File: src/rtl/and_gate_unit.sv
// and_gate_unit: combinational bitwise AND plus a registered shadow copy,
// a rising-edge pulse on the registered result and a saturating all-ones counter.
module and_gate_unit #(
  parameter int WIDTH     = 1,
  parameter int CNT_WIDTH = 8
) (
  input  logic                 clk,
  input  logic                 rst_n,
  input  logic [WIDTH-1:0]     a,
  input  logic [WIDTH-1:0]     b,
  output logic [WIDTH-1:0]     y,
  output logic [WIDTH-1:0]     y_q,
  output logic                 y_rise,
  output logic [CNT_WIDTH-1:0] hit_count
);

  localparam logic [CNT_WIDTH-1:0] CNT_MAX = '1;
  localparam logic [CNT_WIDTH-1:0] CNT_ONE = CNT_WIDTH'(1);

  logic all_ones;
  logic y_q_all_ones;

  // y stays purely combinational so it works with no clock and ignores reset
  assign y            = a & b;
  assign all_ones     = &y;
  assign y_q_all_ones = &y_q;

  always_ff @(posedge clk) begin
    if (!rst_n) begin
      y_q       <= '0;
      y_rise    <= 1'b0;
      hit_count <= '0;
    end else begin
      y_q    <= y;
      y_rise <= all_ones & ~y_q_all_ones;
      // counter sticks at its maximum instead of wrapping
      if (all_ones && (hit_count != CNT_MAX)) begin
        hit_count <= hit_count + CNT_ONE;
      end
    end
  end

endmodule

File: config.mk
export PLATFORM = asap7
export DESIGN_NAME = and_gate_unit
export DESIGN_NICKNAME = d
export VERILOG_FILES = /design/src/rtl/and_gate_unit.sv
export SDC_FILE = /design/constraint.sdc
export NUM_CORES = 1
export LEC_CHECK = 0
export BUFFER_PORTS_ARGS = -buffer_cell BUFx2_ASAP7_75t_R
export CELL_PAD_IN_SITES_DETAIL_PLACEMENT = 2
export CELL_PAD_IN_SITES_GLOBAL_PLACEMENT = 2
export CORE_UTILIZATION = 27
export CORNER = TC
export DETAILED_ROUTE_END_ITERATION = 8
export GPL_TIMING_DRIVEN = 0
export HOLD_SLACK_MARGIN = 8.0
export PLACE_DENSITY = 0.81
export SYNTH_ARGS = -nofsm -noshare
export SYNTH_HDL_FRONTEND = slang
export SYNTH_SLANG_ARGS = --single-unit
File: constraint.sdc
# times in ps, capacitances in fF
create_clock -name clk -period 210 [get_ports clk]
set_input_delay 21 -clock clk [delete_from_list [all_inputs] [get_ports clk]]
set_output_delay 21 -clock clk [all_outputs]
set_load 5 [all_outputs]
# ---- After elaboration in Yosys (flattened, before gate mapping)
# Cells that the tools add are included.
dict set report totals {
  register_bits 10
  out_inout_bits 11
}
dict set report op_classes {
  addsub 1
  eq_ne 1
  n_bitwise 3
  n_reduce_logical 1
}
# cell n
set ops {}
lappend ops {{8-bit by 1-bit adder with 8-bit output, second input constant} 1}
lappend ops {{8-bit inequality test, second input constant} 1}
lappend ops {{1-bit AND} 2}
lappend ops {{1-bit logical AND} 1}
lappend ops {{1-bit inverter} 1}

# ---- Logic depth before layout (Yosys ltp)
# Gate-level depths: netlist of run 1.
dict set report depth {
  word_depth 2
  ltp_mapped 5
  depth_no_buf 5
}

# ---- Worst setup path after synthesis of run 1
# OpenSTA, ideal clock, no wires.
dict set report synth_timing {
  kind {register to register}
  startpoint {register hit_count[2]}
  endpoint {register hit_count[6]}
  setup_ps 20.1
  t_arrival_ps 204.0
  required_ps 189.9
  path_slack_ps -14.1
  path_stages_with_launch 5
  n_path_buf 0
  path_cell_list {DFFHQNx1 > OR4x1 > OR4x1 > NAND2x1 > AND3x2}
}
dict set report synth_via {
  elab_chain_len 2
}
# element line_no
set synth_lines {}
lappend synth_lines {{from (decl)} 14} ;# output logic [CNT_WIDTH-1:0] hit_count
lappend synth_lines {{from (signal assigned)} 38} ;# hit_count <= hit_count + CNT_ONE;
lappend synth_lines {{parallel branches: the longest is 2 deep, another holds 8-bit by 1-bit adder with 8-bit output} --}
# Several ways; the timed one is not identified.
# A chain may end at the register's enable or synchronous reset.

# ---- Worst setup path after layout of run 1
# Ends and elaborated chain as after synthesis.

==> results.txt, run 1 <==
----------------------------------------------------
[Setup path]
  Cell family with most CP delay ... simple AND/OR/NAND/NOR gates
  Sum of buffers and inverters on the critical path ... 0
  Required time at the worst-slack endpoint ... 238 ps
  CP cell instances ... OR4x1, OR4x1, NAND2x1, AND3x2
  Worst-case register-to-register setup slack ... -0.3 ps
  Slowest-stage cell, CP ... DFFHQNx1
  Endpoint arrival time on the critical path ... 239 ps
  Most frequent CP cell ... OR4x1
  Critical path start-end classification ... flop to flop
  Maximum net fanout on the critical path ... 4
  Biggest cell delay along the critical path ... 58 ps
  Startpoint Class ... flop
  Worst setup EP type ... flop

[Global route]
  Total routing resource utilization after global routing ... 0.0396
  Pin count of the biggest net entering global routing ... 10
  Via count of the first global-routing pass ... 556
  Sum of overflow across all layers after global routing ... 0
  First-pass GRT wire length ... 236 um

[Power and ir drop]
  Worst VDD drop ... 3790 uV
  Total power after layout ... 113 uW
  Power Density ... 11900 mW/mm2
  Leakage dissipation ... 0.00922 uW

[STA]
  Number of endpoints with negative hold slack in the final report ... 0
  Worst slew pin tran ... 44.9 ps
  Maximum clock rate ... 4760 MHz
  Setup repair after global routing missed its margin ... true
  Final Max Slew Viols ... 0
  Worst relative slew slack ... 0.860
  Sum of negative setup slack ... -0.259 ps
  Final critical-path required period ... 210 ps
  Setup skew after layout ... 2.58 ps
  Smallest setup slack after layout ... -0.259 ps
  Period Utilization, post-route ... 1.00
  Setup violations, final ... 1

[Yosys]
  Mean Syn Cell Area ... 0.122 um2
  Synth Warn # ... 1
  Synth Net Count ... 56
  Cell Area, Synth ... 6.36 um2
  Syn Inst Count ... 52
  Sequential share of the synthesized area ... 0.459
  Count of unique library cells instantiated by Yosys ... 13
  Flip-flop and latch count after synthesis ... 10

[Layout]
  Most frequent cells in the layout ... BUFx2, INVx1, DFFHQNx1
  NumNets Final ... 85
  Most frequent standard cell in the layout excluding fill and tap cells ... BUFx2
  Layout area overhead ... 50.0%
  Final core utilization ... 0.432
  Ratio of cells with drive above 1 in the final layout ... 0.475
  Number of filler instances in the final layout ... 160
  Number of standard cells in the final layout excluding fillers ... 114
  Diodes inserted ... 0

[Floorplan]
  Starting Density ... 0.288
  IO Pins ... 15
  DIE WIDTH ... 6.85 um
  Site row count ... 17
  Core ar. ... 22.1 um2
  Die Ht ... 6.85 um
  Die Area ... 46.9 um2

[Drt]
  Router iterations before antenna repair ... 2
  Detail-routed net length per standard cell ... 1.22 um
  Routed Antenna Nets ... 0
  Detailed router's first-iteration violation count ... 18
  Total via count after detailed routing ... 538
  Sum of routed wire length over all layers ... 139 um
  Number of remaining DRC errors ... 0
  Average via count per standard cell ... 4.72

[CTS]
  H-tree lvl count ... 1
  Clk root buf ... BUFx2
  Count of clock tree sinks ... 10
  Total clock buffers created by CTS ... 3
  Clk Latency, worst-skew pair ... 40 ps
  TritonCTS clock tree ... built
  Register clock-pin slew on the reported worst setup and hold paths ... 22 ps
  CTS Buffer Depth ... 2
  Total of cells resized after clock tree synthesis ... 0

[Placement]
  Instance count after placement with tap cells included ... 100
  Setup slack at placement ... -24.0 ps
  Post-detailed-placement half-perimeter wirelength ... 102 um
  Input/output buffers ... 14
  Routability cong. ... 0.478

[Outcome]
  Violated checks ... negative setup slack
  Status ... finished with violations

[Min path]
  Path class of the lowest-slack min-delay path ... primary input to flop

[Flow run]
  Reported max-cap violation count ... 0

----------------------------------------------------
-- worst paths after layout --
path | startpoint | to | cells past startpoint
worst max-delay path | hit_count[2] | hit_count[6] | 4
worst min register to register | y_q | y_rise | 1
worst min-delay path | b | y_q | 3
worst max register to register | hit_count[2] | hit_count[6] | 4
-- area by class of cell --
| cell class | count | area (um2) | area share |
|---|---|---|---|
| Timing Repair Buffer | 24 | 1.85 | 0.194 |
| Sequential cell | 10 | 2.92 | 0.306 |
| Tap cell | 34 | 0.991 | 0.104 |
| Clock buffer | 4 | 0.335 | 0.0352 |
| Multi-Input combinational cell | 30 | 2.92 | 0.306 |
| Inverter | 12 | 0.525 | 0.0550 |
-- cells by family after synthesis --
kind of cell	after synthesis	share of synthesized area
buffers and inverters	12	0.0826
AO/OA/AOI/OAI	9	0.161
AND/OR/NAND/NOR	21	0.298
flip-flops	10	0.459
-- synthesized netlist by cell type --
library cell,instances,share of area
AND2x2,2,0.028
AND3x1,2,0.028
AND3x2,1,0.016
DFFHQNx1,10,0.46
INVx1,12,0.083
NAND2x1,7,0.096
NOR2x1,2,0.028
OA211x2,4,0.073
OA21x2,2,0.032
OAI21x1,3,0.055
OR2x2,1,0.014
OR3x1,3,0.041
OR4x1,3,0.048
-- power breakdown --
group	leakage [uW]	switching, uW	internal [uW]
Sequential	0.00221	0.524	57.4
Combinational	0.00668	6.19	4.95
Clock	0.000341	20.8	23.3
Total	0.00922	27.5	85.6
-- timing repair --
item	in CTS	in global routing
setup endpoints to repair	3	3
setup buffers	4	3
endpoints found under the hold margin	2	0
hold buffers	3	0
pin swaps	1	2
-- state kept, by name (all words and copies together) (netlist names) --
register,flops
hit_count,8
y_q,1
y_rise,1
-- routing by layer --
layer	routed length, um	track usage	share of wire	vias up
M3	68	0.0727	0.49	25
M1	-	-	-	224
M5	5	0.0175	0.036	0
M6	0	0	0	0
M2	57	0.0811	0.41	280
M7	0	0	0	-
M4	8	0.0240	0.058	9
-- worst register-to-register path, stage delays in order (launching register included) --
cell and delay (ps):
DFFHQNx1 58, OR4x1 47, OR4x1 49, NAND2x1 16, AND3x2 28
-- through the flow --
stage	area (um2)	hold slack [ps]
after global placement	8.37	44.5
after detailed placement	8.37	45.1
final	9.54	16.5
after CTS	9.27	15.3
after global routing	9.54	14.0
after floorplan	6.36	22.9
No activity file was read; power rests on OpenSTA's default activity.
==> run 2: changes to the inputs <==
--- a/config.mk
+++ b/config.mk
@@ -8,12 +8,12 @@
 export BUFFER_PORTS_ARGS = -buffer_cell BUFx2_ASAP7_75t_R
 export CELL_PAD_IN_SITES_DETAIL_PLACEMENT = 2
 export CELL_PAD_IN_SITES_GLOBAL_PLACEMENT = 2
-export CORE_UTILIZATION = 27
+export CORE_UTILIZATION = 29
 export CORNER = TC
 export DETAILED_ROUTE_END_ITERATION = 8
 export GPL_TIMING_DRIVEN = 0
 export HOLD_SLACK_MARGIN = 8.0
-export PLACE_DENSITY = 0.81
+export PLACE_DENSITY = 0.83
 export SYNTH_ARGS = -nofsm -noshare
 export SYNTH_HDL_FRONTEND = slang
 export SYNTH_SLANG_ARGS = --single-unit
==> constraint.sdc (replaced) <==
# times in ps, capacitances in fF
create_clock -name clk -period 220 [get_ports clk]
set_input_delay 22 -clock clk [delete_from_list [all_inputs] [get_ports clk]]
set_output_delay 22 -clock clk [all_outputs]
set_load 5 [all_outputs]
==> results.txt, run 2 (synthesized netlist as in run 1, its figures left out) <==
----------------------------------------------------
[Drt]
  Router iterations before antenna repair ... 4
  Sum of routed wire length over all layers ... 135 um
  Average via count per standard cell ... 4.56
  Total via count after detailed routing ... 492
  Detail-routed net length per standard cell ... 1.25 um
  Detailed router's first-iteration violation count ... 1
  Routed Antenna Nets ... 0
  Number of remaining DRC errors ... 0

[CTS]
  TritonCTS clock tree ... built
  Clk root buf ... BUFx2
  Count of clock tree sinks ... 10
  Register clock-pin slew on the reported worst setup and hold paths ... 18 ps
  H-tree lvl count ... 1
  CTS Buffer Depth ... 2
  Clk Latency, worst-skew pair ... 39 ps
  Total clock buffers created by CTS ... 3

[STA]
  Minimum hold slack ... 12.4 ps
  Final Max Slew Viols ... 0
  Sum of negative setup slack ... 0 ps
  Setup skew after layout ... 1.93 ps
  Maximum clock rate ... 4700 MHz
  Final critical-path required period ... 213 ps
  Number of endpoints with negative hold slack in the final report ... 0
  Setup violations, final ... 0
  Worst slew pin tran ... 51.0 ps
  Smallest setup slack after layout ... 7.29 ps
  Period Utilization, post-route ... 0.967
  Setup repair after global routing missed its margin ... false
  Worst relative slew slack ... 0.841

[Global route]
  Via count of the first global-routing pass ... 541
  Sum of overflow across all layers after global routing ... 0
  First-pass GRT wire length ... 230 um
  Pin count of the biggest net entering global routing ... 10
  Total routing resource utilization after global routing ... 0.0437

[Setup path]
  Worst-case register-to-register setup slack ... 7 ps
  Critical path start-end classification ... flop to flop
  Worst setup EP type ... flop
  Biggest cell delay along the critical path ... 59 ps
  Startpoint Class ... flop
  Required time at the worst-slack endpoint ... 249 ps
  Endpoint of the most critical register-to-register path ... hit_count[6]
  Startpoint of the most critical register-to-register path ... hit_count[0]
  Endpoint arrival time on the critical path ... 242 ps
  Worst setup endpoint ... hit_count[6]
  Worst R2R Path Depth ... 4
  Most frequent CP cell ... OR4x1
  Sum of buffers and inverters on the critical path ... 0
  Launch point of the worst path ... hit_count[0]
  Slowest-stage cell, CP ... DFFHQNx1
  Cell family with most CP delay ... simple AND/OR/NAND/NOR gates
  Number of gates on the worst path with buffers counted ... 4
  Maximum net fanout on the critical path ... 4
  CP cell instances ... OR4x1, OR4x1, NAND2x1, AND3x2

[Layout]
  Number of filler instances in the final layout ... 157
  Register name with the most flops ... hit_count
  Ratio of cells with drive above 1 in the final layout ... 0.432
  Layout area overhead ... 41.5%
  Number of standard cells in the final layout excluding fillers ... 108
  Diodes inserted ... 0
  Area occupied by multi-input gates ... 2.92 um2
  Most frequent cells in the layout ... BUFx2, INVx1, DFFHQNx1
  Largest registers in the final layout ... hit_count: 8 flops, y_q: 1 flops, y_rise: 1 flops
  Final core utilization ... 0.422
  Flip-flop count of the largest register after layout ... 8
  Sequential cell area ... 2.92 um2
  Most frequent standard cell in the layout excluding fill and tap cells ... BUFx2
  NumNets Final ... 80

[Placement]
  Post-detailed-placement half-perimeter wirelength ... 101 um
  Setup slack at placement ... -14.3 ps
  Routability cong. ... 0.470
  Instance count after placement with tap cells included ... 100
  Input/output buffers ... 14

[Floorplan]
  Site row count ... 17
  Die Ht ... 6.68 um
  IO Pins ... 15
  Die Area ... 44.6 um2
  Starting Density ... 0.298
  DIE WIDTH ... 6.68 um
  Core ar. ... 21.3 um2

[Min path]
  Hold path depth ... 2
  Path class of the lowest-slack min-delay path ... primary input to flop

[Power and ir drop]
  Leakage dissipation ... 0.00825 uW
  Power Density ... 10700 mW/mm2
  Worst VDD drop ... 2840 uV

[Outcome]
  Status ... completed

[Flow run]
  Reported max-cap violation count ... 0

----------------------------------------------------
[run 2: worst register-to-register path, stage delays in order, from the launching register on]
cell and delay (ps):
DFFHQNx1 59, OR4x1 49, OR4x1 49, NAND2x1 17, AND3x2 29
[run 2: timing repair]
action | 4_1_cts | 5_1_grt
setup buffers | 3 | 0
pin swaps | 0 | 1
setup endpoints to repair | 2 | 1
hold buffers | 2 | 0
resized for setup | 0 | 0
endpoints found under the hold margin | 1 | 0
[run 2: area by class of cell]
type | count | area share
clock buffers | 3 | 0.0243
inverters | 12 | 0.0583
multi-input cells | 30 | 0.324
repair buffers | 19 | 0.159
well taps | 34 | 0.110
flip-flops and latches | 10 | 0.324
[run 2: stage by stage]
step	cell area, um2	total power, uW
after floorplan	6.36	62.9
after global placement	8.37	66.4
after detailed placement	8.37	66.5
after CTS	9.00	96.7
after global routing	9.00	99.1
final	9.00	96.3
[run 2: worst min path at each step]
stage | endpoint | slack, ps | startpoint
after floorplan | hit_count[2] | 24 | rst_n
after global routing | hit_count[2] | 12 | rst_n
final | hit_count[2] | 12 | rst_n
after CTS | hit_count[2] | 11 | rst_n
after global placement | y_q | 46 | a
after detailed placement | y_q | 46 | a
[run 2: report_power, final]
part	leakage (uW)	internal, uW	total (uW)	switching [uW]
combinational	0.00584	4.04	9.76	5.71
clock	0.000205	14.0	31.0	16.9
sequential	0.00221	55.0	55.6	0.583
[run 2: per-layer routing]
layer  wire, um  GRT usage  up-vias
M1            -          -      213
M4           13     0.0262        7
M2           52     0.0837      252
M6            0          0        0
M5            7     0.0259        0
M7            0          0        -
M3           62     0.0804       20
